[src/rtl/quadencoder_pkg.sv]
// Constants shared by the quadrature encoder and its index-homing sequencer.
package quadencoder_pkg;

  localparam logic [1:0] IDX_IDLE    = 2'd0;
  localparam logic [1:0] IDX_ARM     = 2'd1;
  localparam logic [1:0] IDX_SEARCH  = 2'd2;
  localparam logic [1:0] IDX_RELEASE = 2'd3;

  typedef enum logic [1:0] {
    ST_IDLE    = IDX_IDLE,
    ST_ARM     = IDX_ARM,
    ST_SEARCH  = IDX_SEARCH,
    ST_RELEASE = IDX_RELEASE
  } idx_state_e;

  // Cycles indexenable is held low so the encoder drops its index-wait latch.
  localparam int RELEASE_CYCLES = 2;
  localparam int REL_W          = $clog2(RELEASE_CYCLES + 1);

  // Encoder handshake levels: indexout is high while the encoder waits for Z.
  localparam logic INDEX_WAIT_LVL  = 1'b1;
  localparam logic INDEX_ENABLE_ON = 1'b1;

endpackage

[src/rtl/quadencoder_timeout_cnt.sv]
// Saturating up-counter with synchronous clear and enable. The match output
// flags count == limit-1. A limit of zero never matches.
module quadencoder_timeout_cnt #(
  parameter int W = 24
) (
  input  logic         clk,
  input  logic         rst_n,
  input  logic         clr_i,
  input  logic         en_i,
  input  logic [W-1:0] limit_i,
  output logic         match_o
);
  logic [W-1:0] count_q, count_d;

  always_comb begin
    count_d = count_q;
    if (clr_i)
      count_d = '0;
    else if (en_i && (count_q != '1))
      count_d = count_q + W'(1);
  end

  always_ff @(posedge clk) begin
    if (!rst_n) count_q <= '0;
    else        count_q <= count_d;
  end

  assign match_o = (limit_i != '0) && (count_q == (limit_i - W'(1)));

endmodule

[src/rtl/quadencoder_index_ctrl.sv]
// Index-homing sequencer: IDLE -> ARM (wait indexout) -> SEARCH (wait Z) ->
// RELEASE (indexenable low) -> IDLE. Captures the pre-reset count on a hit.
module quadencoder_index_ctrl
  import quadencoder_pkg::*;
#(
  parameter int BITS         = 32,
  parameter int TIMEOUT_BITS = 24
) (
  input  logic                    clk,
  input  logic                    rst_n,
  input  logic                    arm,
  input  logic                    abort,
  input  logic [TIMEOUT_BITS-1:0] timeout,
  input  logic                    indexout,
  input  logic signed [BITS-1:0]  position,
  output logic                    indexenable,
  output logic                    busy,
  output logic                    done,
  output logic                    timed_out,
  output logic                    aborted,
  output logic                    homed,
  output logic signed [BITS-1:0]  latched_pos
);
  idx_state_e             state_q;
  logic [REL_W-1:0]       rel_q;
  logic signed [BITS-1:0] pos_prev_q, latched_q;
  logic ie_q, busy_q, done_q, timed_out_q, aborted_q, homed_q;
  logic cnt_clr, cnt_en, cnt_match, hit;

  assign cnt_clr = (state_q == ST_IDLE) && arm;
  assign cnt_en  = (state_q == ST_ARM) || (state_q == ST_SEARCH);
  assign hit     = (state_q == ST_SEARCH) && (indexout != INDEX_WAIT_LVL);

  quadencoder_timeout_cnt #(.W(TIMEOUT_BITS)) u_timeout_cnt (
    .clk     (clk),
    .rst_n   (rst_n),
    .clr_i   (cnt_clr),
    .en_i    (cnt_en),
    .limit_i (timeout),
    .match_o (cnt_match)
  );

  always_ff @(posedge clk) begin
    if (!rst_n) begin
      state_q     <= ST_IDLE;
      rel_q       <= '0;
      pos_prev_q  <= '0;
      latched_q   <= '0;
      ie_q        <= 1'b0;
      busy_q      <= 1'b0;
      done_q      <= 1'b0;
      timed_out_q <= 1'b0;
      aborted_q   <= 1'b0;
      homed_q     <= 1'b0;
    end else begin
      pos_prev_q  <= position;
      done_q      <= 1'b0;
      timed_out_q <= 1'b0;
      aborted_q   <= 1'b0;
      case (state_q)
        ST_IDLE: begin
          if (arm) begin
            state_q <= ST_ARM;
            ie_q    <= INDEX_ENABLE_ON;
            busy_q  <= 1'b1;
            homed_q <= 1'b0;
          end
        end
        ST_ARM, ST_SEARCH: begin
          // Priority: hit, then abort, then timeout; all three end in RELEASE.
          if (hit || abort || cnt_match) begin
            state_q <= ST_RELEASE;
            rel_q   <= REL_W'(RELEASE_CYCLES - 1);
            ie_q    <= ~INDEX_ENABLE_ON;
            if (hit) begin
              done_q    <= 1'b1;
              homed_q   <= 1'b1;
              latched_q <= pos_prev_q;
            end else if (abort) begin
              aborted_q <= 1'b1;
            end else begin
              timed_out_q <= 1'b1;
            end
          end else if ((state_q == ST_ARM) && (indexout == INDEX_WAIT_LVL)) begin
            state_q <= ST_SEARCH;
          end
        end
        ST_RELEASE: begin
          if (rel_q == '0) begin
            state_q <= ST_IDLE;
            busy_q  <= 1'b0;
          end else begin
            rel_q <= rel_q - REL_W'(1);
          end
        end
        default: state_q <= ST_IDLE;
      endcase
    end
  end

  assign indexenable = ie_q;
  assign busy        = busy_q;
  assign done        = done_q;
  assign timed_out   = timed_out_q;
  assign aborted     = aborted_q;
  assign homed       = homed_q;
  assign latched_pos = latched_q;

endmodule

[config.mk]
export PLATFORM = ihp-sg13g2
export DESIGN_NAME = quadencoder_index_ctrl
export DESIGN_NICKNAME = d
export VERILOG_FILES = /design/src/rtl/quadencoder_pkg.sv /design/src/rtl/quadencoder_timeout_cnt.sv /design/src/rtl/quadencoder_index_ctrl.sv
export SDC_FILE = /design/constraint.sdc
export NUM_CORES = 1
export LEC_CHECK = 0
export BUFFER_PORTS_ARGS = -buffer_cell sg13g2_buf_2
export CAP_MARGIN = 40
export CELL_PAD_IN_SITES_DETAIL_PLACEMENT = 1
export CELL_PAD_IN_SITES_GLOBAL_PLACEMENT = 1
export CORE_ASPECT_RATIO = 1.4
export CORE_MARGIN = 18
export CORE_UTILIZATION = 46
export CTS_BUF_LIST = sg13g2_buf_8
export DETAILED_ROUTE_END_ITERATION = 16
export PLACE_DENSITY_LB_ADDON = 0.1
export SYNTH_ARGS = -nofsm -noshare
export SYNTH_HDL_FRONTEND = slang
export SYNTH_SLANG_ARGS = --single-unit
[constraint.sdc]
create_clock -name clk -period 1.7 [get_ports clk]
set_input_delay 0.085 -clock clk [delete_from_list [all_inputs] [get_ports clk]]
set_output_delay 0.085 -clock clk [all_outputs]
set_load 0.05 [all_outputs]
== After elaboration in Yosys (flattened, before gate mapping) ==
Cells that the tools add are included.

* Flip-flop bits (word level): 98
* Input bits: 61
* Output and inout bits: 38

* Add/sub/neg operators: 3
* Equality and inequality tests: 11
* Mux-type cells: 20
* Bitwise gates (word level): 4
* Reductions and logical operators: 24

{| class="wikitable"
|+ Operators by type and width
! operator !! count
|-
| $add A24 B1 Y24 const B || 1
|-
| $eq A24 B24 Y1 || 1
|-
| $ne A24 B24 Y1 const B || 1
|-
| $reduce_bool A24 Y1 || 1
|-
| $sub A24 B1 Y24 const B || 1
|-
| $reduce_and A3 Y1 || 6
|-
| $mux W2 || 6
|-
| $ne A2 B2 Y1 const B || 5
|-
| $mux W1 || 9
|-
| $pmux W1 S2 || 3
|-
| $pmux W2 S3 || 1
|-
| $reduce_bool A2 Y1 || 3
|-
| $logic_and A1 B1 Y1 || 5
|-
| $eq A2 B2 Y1 const B || 2
|-
| $logic_not A2 Y1 || 2
|-
| $not A1 Y1 || 4
|-
| $pmux W2 S2 || 1
|-
| $reduce_and A4 Y1 || 1
|-
| $reduce_or A2 Y1 || 2
|-
| $reduce_or A4 Y1 || 1
|-
| $logic_or A1 B1 Y1 || 3
|-
| $ne A3 B3 Y1 const B || 1
|-
| $eq A2 B1 Y1 const B || 1
|-
| $sub A2 B1 Y2 const B || 1
|}

== Longest topological paths before layout ==
Gate-level depths: netlist of the first run.

* Word-level depth: 6
* Gate-level depth with buffers: 11
* Depth with buffers taken out: 9

== Cells and area by module ==
A second synthesis of the first run with hierarchy kept.

* Cells, all modules: 538
* Area, all modules: 9,324.1 um2

{| class="wikitable"
|+ By module, submodules not included
! module !! times used !! cells each !! area each (um2)
|-
| quadencoder_index_ctrl || 1 || 269 || 5,630.1
|-
| quadencoder_timeout_cnt || 1 || 269 || 3,694.0
|}

== Worst setup path before layout of the first run ==
OpenSTA, ideal clock, no wires.

* Kind: input to register
* From: input timeout[0]
* To: register rel_q[0]
* Data arrival time: 1.452 ns
* Required time: 1.565 ns
* Setup slack: 0.114 ns
* Stages: 10
* Cells stage by stage: nor4_2 > nand4_1 > buf_4 > or4_1 > a21o_1 > a221oi_1 > nand4_1 > nand2_2 > nor2b_2 > nor4_2

* Word-level cells in the longest chain between the ends: 6

{| class="wikitable"
|+ Ends and longest elaborated chain
! element !! RTL line !! RTL
|-
| start, declared || quadencoder_index_ctrl.sv:13 || <nowiki>input logic [TIMEOUT_BITS-1:0] timeout,</nowiki>
|-
| $sub A24 B1 Y24 || quadencoder_timeout_cnt.sv:28 || <nowiki>assign match_o = (limit_i != '0) && (count_q == (limit_i - W'(1)));</nowiki>
|-
| $eq A24 B24 Y1 || quadencoder_timeout_cnt.sv:28 ||
|-
| $logic_and A1 B1 Y1 * || quadencoder_timeout_cnt.sv:28 ||
|-
| $logic_or A1 B1 Y1 * || quadencoder_index_ctrl.sv:71 || <nowiki>if (hit || abort || cnt_match) begin</nowiki>
|-
| $ne A2 B2 Y1 (no source line) * || -- ||
|-
| $reduce_and A3 Y1 (no source line) * || -- ||
|-
| end signal, assigned || quadencoder_index_ctrl.sv:73 || <nowiki>rel_q <= REL_W'(RELEASE_CYCLES - 1);</nowiki>
|-
| end signal, assigned || quadencoder_index_ctrl.sv:93 || <nowiki>rel_q <= rel_q - REL_W'(1);</nowiki>
|-
| end, declared || quadencoder_index_ctrl.sv:25 || <nowiki>logic [REL_W-1:0] rel_q;</nowiki>
|}

Mark *: on every way between the ends. The rest lies on a longest branch, timed or not.
A chain may end at the register's enable or synchronous reset.

== Final worst setup path of the first run ==
* From: register u_timeout_cnt.count_q[9]
* To: register rel_q[1]

* Word-level cells in the longest chain between the ends: 5

{| class="wikitable"
|+ Ends and longest elaborated chain
! element !! RTL line !! RTL
|-
| start, declared || quadencoder_timeout_cnt.sv:13 || <nowiki>logic [W-1:0] count_q, count_d;</nowiki>
|-
| start signal, assigned || quadencoder_timeout_cnt.sv:25 || <nowiki>else count_q <= count_d;</nowiki>
|-
| $eq A24 B24 Y1 || quadencoder_timeout_cnt.sv:28 ||
|-
| $logic_and A1 B1 Y1 || quadencoder_timeout_cnt.sv:28 ||
|-
| $logic_or A1 B1 Y1 || quadencoder_index_ctrl.sv:71 ||
|-
| $ne A2 B2 Y1 (no source line) || -- ||
|-
| $reduce_and A3 Y1 (no source line) || -- ||
|}

No other way between the ends.

==> results of run 1 <==
sequential cells by signal (all words and copies together), names as in the netlist:
name	flops
busy	1
aborted	1
latched_pos	32
state_q	2
done	1
indexenable	1
homed	1
u_timeout_cnt.count_q	24
rel_q	2
timed_out	1
pos_prev_q	32
final cells by class:
cell class	instances	area share [%]
flip-flops and latches	98	40.5
multi-input cells	392	33.6
repair buffers	191	15.1
tie cells	98	6.00
clock buffers	17	3.38
inverters	19	0.872
clock inverters	14	0.642
routing by layer:
metal	up-vias	track usage, %	routed length [microns]
Metal5	-	0	0
Metal1	2428	-	-
Metal2	1978	25.4	12600
Metal4	0	0.240	554
Metal3	83	11.0	7100
power groups by stage:
stage               sequential [mW]  combinational, mW  clock (mW)
CTS                            3.25              0.501        1.39
global placement               3.28              0.457           0
global route                   3.25              0.567        1.47
finish                         3.25              0.510        1.34
floorplan                      3.31              0.271           0
detailed placement             3.28              0.471           0
worst min-delay path by stage:
stage	slack [ns]	from	endpoint	depth (start not counted)
after floorplan	0.15	abort	timed_out	1
after global placement	0.24	abort	timed_out	2
after detailed placement	0.24	position[29]	pos_prev_q[29]	2
after CTS	0.00009	position[2]	pos_prev_q[2]	2
after global routing	0.0002	position[14]	pos_prev_q[14]	2
final	0.02	position[14]	pos_prev_q[14]	2
stage by stage:
step,utilization (%),power [mW]
3_5_place_dp,55.1,3.75
3_3_place_gp,55.1,3.73
2_1_floorplan,-,3.58
5_1_grt,59.7,5.29
4_1_cts,59.1,5.14
6_report,59.7,5.10
kinds of logic after synthesis:
group                     Yosys count  share of synthesized area [%]
and+or+nand+nor                   278                           27.9
DFF                                98                           51.9
AOI/OAI and AO/OA                  70                           7.35
buffers and inverters              59                           5.43
xor gates and xnor gates           39                           6.12
muxes                               5                           1.22
other                               1                         0.0785
synth_stat cells, drive strengths merged:
master,number
dfrbpq,98
nand2,55
nand3,46
a21oi,41
nor2,41
buf,40
and2,36
nor3,24
xor2,22
inv,19
nor4,19
o21ai,18
xnor2,17
nand4,12
nor2b,9
and4,8
nand2b,7
nand3b,7
a221oi,6
and3,4
mux2,4
or3,4
or4,4
a22oi,3
a21o,2
or2,2
mux4,1
tiehi,1
worst max-delay path, cell delays in order, from the launching register on:
cell	delay [ns]
sg13g2_dfrbpq_1	0.18
sg13g2_buf_1	0.10
sg13g2_xor2_1	0.15
sg13g2_mux2_1	0.18
sg13g2_a221oi_1	0.20
sg13g2_a21o_1	0.14
sg13g2_nor4_2	0.05
sg13g2_nand4_1	0.06
sg13g2_nand2_2	0.11
sg13g2_o21ai_1	0.14
sg13g2_and4_1	0.18
timing repair:
| item | in CTS | in global routing |
|---|---|---|
| endpoints found under the hold margin | 19 | 2 |
| resized for setup | 0 | 9 |
| hold buffers | 19 | 2 |
| setup endpoints to repair | 0 | 10 |
| setup buffers | 0 | 3 |
==> out/results.txt, run 1 <==
The run gives 878 as the final net count. The critical path is of the flop to flop type. 99 I/O pins were placed. The run gives 37 as the number of distinct library cells after synthesis.

TritonCTS built the clock tree. The logs give 0 for the max-slew violation count and 17 for the number of buffers inserted during clock tree synthesis. The die covers 31,800 sq um. After filler insertion, the fill cell instance count of the layout stands at 1,361. The post-route worst setup slack was 0.0953 ns; the pin count of the biggest net entering global routing was 17. The warning count from the yosys run is 1.

The transition at the pin with the smallest max-transition slack was 0.304 ns. The register area was 4800 sq um. In the post-synthesis netlist, the biggest area contributors are sg13g2_dfrbpq_1 52%, sg13g2_nand3_1 4.5%, sg13g2_nand2_1 4.2%. The tools report the antenna diode count as 0. The library cell used most frequently in the layout, excluding fill and tap cells, is sg13g2_buf_2.

The tools report the setup TNS as 0 ns. The flow ran to the end, but the final reports show violations. The tightest hold path in the finished design has a slack of 0.0161 ns.

The checks that failed: fanout limit. Share of the clock period used by the worst path after layout: 94.4%. The post-detailed-route count of antenna-violating nets was 0; the placed standard-cell area was 11,000 sq um.

Measured along the y axis, the die boundary spans 204 microns. The run gives 0 as the number of maximum-capacitance violations. OpenSTA, run right after detailed placement, puts the worst setup slack at -0.0252 ns. In this run the tightest slew margin relative to its limit is 87.9%. Net switching is 18.4% of the power.

Summed over all instances, the cell type with the most area after synthesis is sg13g2_dfrbpq_1. The master cell of the clock root buffer was sg13g2_buf_8. Maximum fanout count along the critical path: 6.

Across all register-to-register paths, the minimum setup slack is 0.1 ns. After clock tree synthesis, the clock-pin slew on the worst setup and hold paths is 0.03 ns. The tools report the critical register-to-register path endpoint as rel_q[1]. The critical path starts at u_timeout_cnt.count_q[9].

The tools report the tap cell instance count as 0. After the flow finishes, the layout carries non-filler instances totaling 829. Static timing analysis puts the maximum clock frequency at 623 MHz. The run gives 550 as the number of instances in the synthesized netlist. Number of max-fanout violations in the final report: 1. The number of synthesized register bits came out at 98. The worst setup path is launched from a flop.

Worst setup path endpoint: rel_q[1]. For the data arrival time of the critical path, the log shows 1.72 ns. The number of input and output port buffers inserted is 98.

In the final layout, the share of cells above drive strength 1 is 16.6%. The path class of the tightest hold or removal check is input port to flop. Critical path required time: 1.81 ns.

The share of the synthesized area in the top cell type was 51.9%. For this design the total switching power over the nets is 0.939 mW. The relative contribution of sequential cells to total power came out at 63.7%.

The H-tree depth is 4, and the sink count of the clock tree is 98. Worst clock skew on the final layout: 0.00422 ns. The initial antenna violation count was 0; the global routing usage summed across all routing layers was 8.78%. The tools report the via count of the first global-routing pass as 4,695.

The number of rows created at floorplan is 44, and the cell count after placement is 774. The area growth from synthesis to layout is 28.2%. The run gives 0.489 as the final RePlAce weighted congestion. The library cells used most frequently in the layout, excluding fill and tap cells, are 102 x sg13g2_buf_2, 98 x sg13g2_tiehi, 97 x sg13g2_dfrbpq_1, 66 x sg13g2_buf_1, 52 x sg13g2_nand2_1.

The proportion of power drawn by combinational gates was 10.0%; the synthesized area divided by synthesized cell count was 16.8 sq um. The tools report the hold violation total from the final report as 0. The kind of end point of the critical path was a flop. The initial utilization of the core area, before any placement, comes to 46.5%.

Global routing finished with a remaining overflow of 0. For this design the static power due to leakage is 475 nW. For the final instance area, the log shows 11,900 sq um. The logs give 0.23 ns for the clock latency reported for the late side of the worst-skew pair and 19,900 sq um for the floorplan core area. The first detailed-routing pass ran for 4 iterations. Setup repair after global routing could not meet its margin everywhere. Across all layers, the routed design uses 4,489 vias. The total power density per cell area came out at 430 nW/um^2. The count of routing violations after the opening detailed-route iteration came out at 197. Setup violations remaining at the end of the flow were counted as 0. Internal power consumption: 4.16 mW. The multi-input combinational cell area is 3980 sq um. Aggregate routed wire length: 20,200 microns. Dividing the detail-routed wire length by the instance count gives 24.4 microns. The worst register-to-register path has a depth of 10.

The logs give 0.00576 V for the worst IR drop on VDD and 0 for the number of remaining DRC errors. Dividing the detail-routed via count by the number of cells gives 5.41. Summing every instance area after synthesis gives 9250 sq um.

The number of buffers on the longest clock path came out at 2. Per report_power, the clock group accounts for 26.3% of the total. The die outline width was 156 microns; the post-DP HPWL was 16,100 microns.

Of the synthesized area, sequential elements account for 51.9%. The global-route wire length before repair was 31,700 microns. The startpoint identified for the worst register-to-register timing path is u_timeout_cnt.count_q[9]. The minimum clock period was 1.60 ns.
No activity file was read; power rests on OpenSTA's default activity.
==> inputs of run 2 (changes only) <==
Settings changed: CORE_UTILIZATION 46 to 41.
Clock period 1.7 ns to 1.35 ns, I/O delays scaled along.
==> run 2 against run 1 <==
Effect of this change: the run ends with fanout limit, setup timing unresolved; critical path depth is 1 higher; sequential share of layout area is 2.7 points lower; sequential cell count stayed put; design area is 7.3% higher; cell count is 9.3% higher; power is 29% higher; critical path type unchanged; critical endpoint is now timed_out.
==> out/results.txt, run 2 (synthesis gave the netlist of run 1 again) <==
The run finished, with violations left. The final reports fail on fanout limit, setup timing. Clock edge transition at the registers on the reported setup and hold paths: 0.03 ns (about the same). For the number of endpoints failing setup at the final stage, the log shows 30 (+30).

The number of buffers inserted during clock tree synthesis came out at 17 (unchanged). The data arrival time of the critical path is 1.63 ns (-0.09 ns), and the switching share of total power is 19.0% (+0.62 points). For the tap cell instance count, the log shows 0 (unchanged). STA classifies the critical path endpoint as a flop.

The share of total power in the clock network is 26.3% (about the same). For the worst slew margin relative to its limit, the log shows 89.1% (+1.3 points). The most frequent standard cell in the layout excluding fill and tap cells is sg13g2_buf_2. The die span in y was 214 microns (+4.9%); the number of vias per cell after detailed routing was 5.23 (-3.4%). The final instance area was 12,700 sq um (+7.3%). For hold timing, the worst endpoint is pos_prev_q[22].

The run gives 33,200 microns (+4.7%) as the global-route wire length before repair. The worst register-to-register path begins at u_timeout_cnt.count_q[1]. The detailed-router iteration count before antenna repair is 4 (unchanged), and the total power density per cell area is 516 nW/um^2 (+20%). Via count: 4,741 (+5.6%). The remaining global-route overflow came out at 0 (unchanged).

The maximum fanout count along the critical path works out to 3 (-3). The number of buffers on the longest clock path came out at 2 (unchanged). The critical path required time was 1.44 ns (-0.37 ns). The highest achievable clock rate was 649 MHz (+4.1%). The multi-input combinational cell area is 4080 sq um (+2.4%).

The transition at the pin with the smallest max-transition slack was 0.273 ns (-0.0314 ns); the antenna diode count was 0 (unchanged). The leakage power is 550 nW (+16%), and the post-detailed-route count of antenna-violating nets is 0 (unchanged). The post-route worst setup slack is -0.191 ns (-0.286 ns). The number of max-fanout violations in the final report is 1 (unchanged), and the top-level I/O count is 99 (unchanged). The placed standard-cell area is 11,500 sq um (+4.7%), and the max-slew violation count is 0 (unchanged).

The run gives 0.23 ns (about the same) as the clock latency reported for the late side of the worst-skew pair. The tools report the worst clock skew on the final layout as 0.00684 ns (+0.00262 ns). The most numerous cell type found on the critical path is sg13g2_buf_1. The kind of start point of the critical path was a flop. The tools report the initial antenna violation count as 0 (unchanged). The hold violation total from the final report is 0 (unchanged), and the proportion of power drawn by combinational gates is 11.5% (+1.5 points). The run gives 1,521 (+12%) as the number of fill cells in the layout. Minimum clock period: 1.54 ns (-0.0638 ns). The final RePlAce weighted congestion came out at 0.483 (-1.1%). Traced cell by cell, the critical path runs through buf_1 > xor2_1 > nand3b_1 > o21ai_1 > nand3_1 > buf_4 > buf_1 > or3_1 > a221oi_1 > nand4_1 > nor4_2.

The largest incremental delay on the critical path was 0.20 ns (about the same). The number of input and output port buffers inserted is 98 (unchanged). The run gives 5.31 mW (+28%) as the internal power consumption. The critical path is of the flop to flop type.

The relative contribution of sequential cells to total power was 62.2% (-1.5 points); the number of rows created at floorplan was 46 (+4.5%). The via count of the first global-routing pass is 4,919 (+4.8%), and the length in cells of the worst reg-to-reg path is 11 (+1). Final net count: 955 (+8.8%).

The tools report the pin count of the biggest net entering global routing as 17 (unchanged). The area growth from synthesis to layout is 37.6%. The logs give 34,800 sq um (+9.7%) for the area enclosed by the die boundary and 8.38% (-0.40 points) for the global routing usage summed across all routing layers. The worst hold margin came out at 0.0193 ns (+0.00322 ns). The run gives 0 (unchanged) as the number of maximum-capacitance violations.

The endpoint identified for the worst register-to-register timing path is timed_out. In the layout the commonest cells are 114 x sg13g2_buf_2, 113 x sg13g2_buf_1, 98 x sg13g2_tiehi, 95 x sg13g2_dfrbpq_1, 46 x sg13g2_nand3_1. For the effective utilization at floorplan, the log shows 42.1% (-4.4 points). The die outline width was 163 microns (+4.6%). Setup repair after global routing could not meet its margin everywhere. The tree is rooted in a sg13g2_buf_8. The sink count of the clock tree was 98 (unchanged).

The register area came out at 4810 sq um (about the same). The worst IR drop on VDD was 0.0105 V (+82%). The aggregate routed wire length came out at 21,300 microns (+5.4%). The count of routing violations after the opening detailed-route iteration was 241 (+22%). The number of remaining DRC errors is 0 (unchanged), and the floorplan core area is 22,000 sq um (+10%). H-tree depth: 4 (unchanged). The setup slack on the worst flop-to-flop path was -0.19 ns (-0.29 ns). The post-DP HPWL is 16,900 microns (+5.0%). TritonCTS built the clock tree.

In this run the most critical hold path is launched from position[22]. Among all stages on the critical path, the largest delay is contributed by sg13g2_dfrbpq_1. The share of the clock period used by the worst path after layout came out at 114% (+20 points). The routed wirelength normalized by instance count came out at 23.5 microns (-3.6%). The power spent charging and discharging nets was 1.25 mW (+33%); the number of cells on the worst hold path was 2 (unchanged). The type of the tightest min-delay check was input port to flop. The share of cells above drive strength 1 works out to 19.6% (+3.0 points). For the setup TNS, the log shows -3.23 ns (-3.23 ns).
[run 2: cell count changes in the layout (fill, tap and decap cells not counted), sizes merged]
cell | before | now
dlygate4sd3 | 21 | 32
buf | 187 | 253
[run 2: what timing repair did]
item	in CTS	in global routing
pin swaps	38	19
endpoints found under the hold margin	32	0
hold buffers	32	0
setup endpoints to repair	30	31
resized for setup	22	11
setup buffers	7	5
[run 2: how the worst max path moves through the flow]
stage          cells after the start                startpoint        end  slack [ns]
3_5_place_dp                      12                timeout[3]   rel_q[0]       -0.38
3_3_place_gp                      12                timeout[3]   rel_q[0]       -0.28
4_1_cts                           10  u_timeout_cnt.count_q[3]  timed_out       -0.17
6_report                          11  u_timeout_cnt.count_q[1]  timed_out       -0.19
2_1_floorplan                     10                timeout[3]   rel_q[0]       -0.17
5_1_grt                           11  u_timeout_cnt.count_q[1]  timed_out       -0.32
[run 2: final cells by class]
cell class | count | area share [%]
timing repair buffer | 268 | 20.1
clock inverter | 14 | 0.599
inverter | 19 | 0.813
tie | 98 | 5.59
multi-input combinational | 392 | 32.0
clock buffer | 17 | 3.15
sequential | 98 | 37.8
[run 2: power groups by stage]
stage               registers (mW)  clock network [mW]  logic [mW]
global route                  4.09                1.88       0.829
finish                        4.08                1.73       0.752
detailed placement            4.12                   0       0.651
floorplan                     4.17                   0       0.341
global placement              4.12                   0       0.630
CTS                           4.08                1.79       0.746
[run 2: metrics by stage]
| step | setup WS (ns) | total power [mW] | instances | util, % |
|---|---|---|---|---|
| after CTS | -0.169 | 6.62 | 901 | 57.6 |
| after global placement | -0.282 | 4.75 | 831 | 52.3 |
| after detailed placement | -0.379 | 4.78 | 831 | 52.3 |
| after floorplan | -0.171 | 4.51 | 647 | - |
| after global routing | -0.318 | 6.80 | 906 | 58.0 |
| final | -0.191 | 6.56 | 906 | 58.0 |
[run 2: worst max-delay path, delay by kind of cell (launching register included)]
family          cells  cell delay [ns]
compound gates      2             0.16
xor+xnor            1             0.13
buf+inv             3             0.25
flops               1             0.20
simple gates        5             0.65
[run 2: routing by layer]
layer	GRT usage, %	wire, microns	up-vias	part of all wire (%)
Metal1	-	-	2580	-
Metal2	23.8	13200	2092	62
Metal3	10.9	7680	69	36
Metal4	0.337	462	0	2.2
Metal5	0	0	-	0
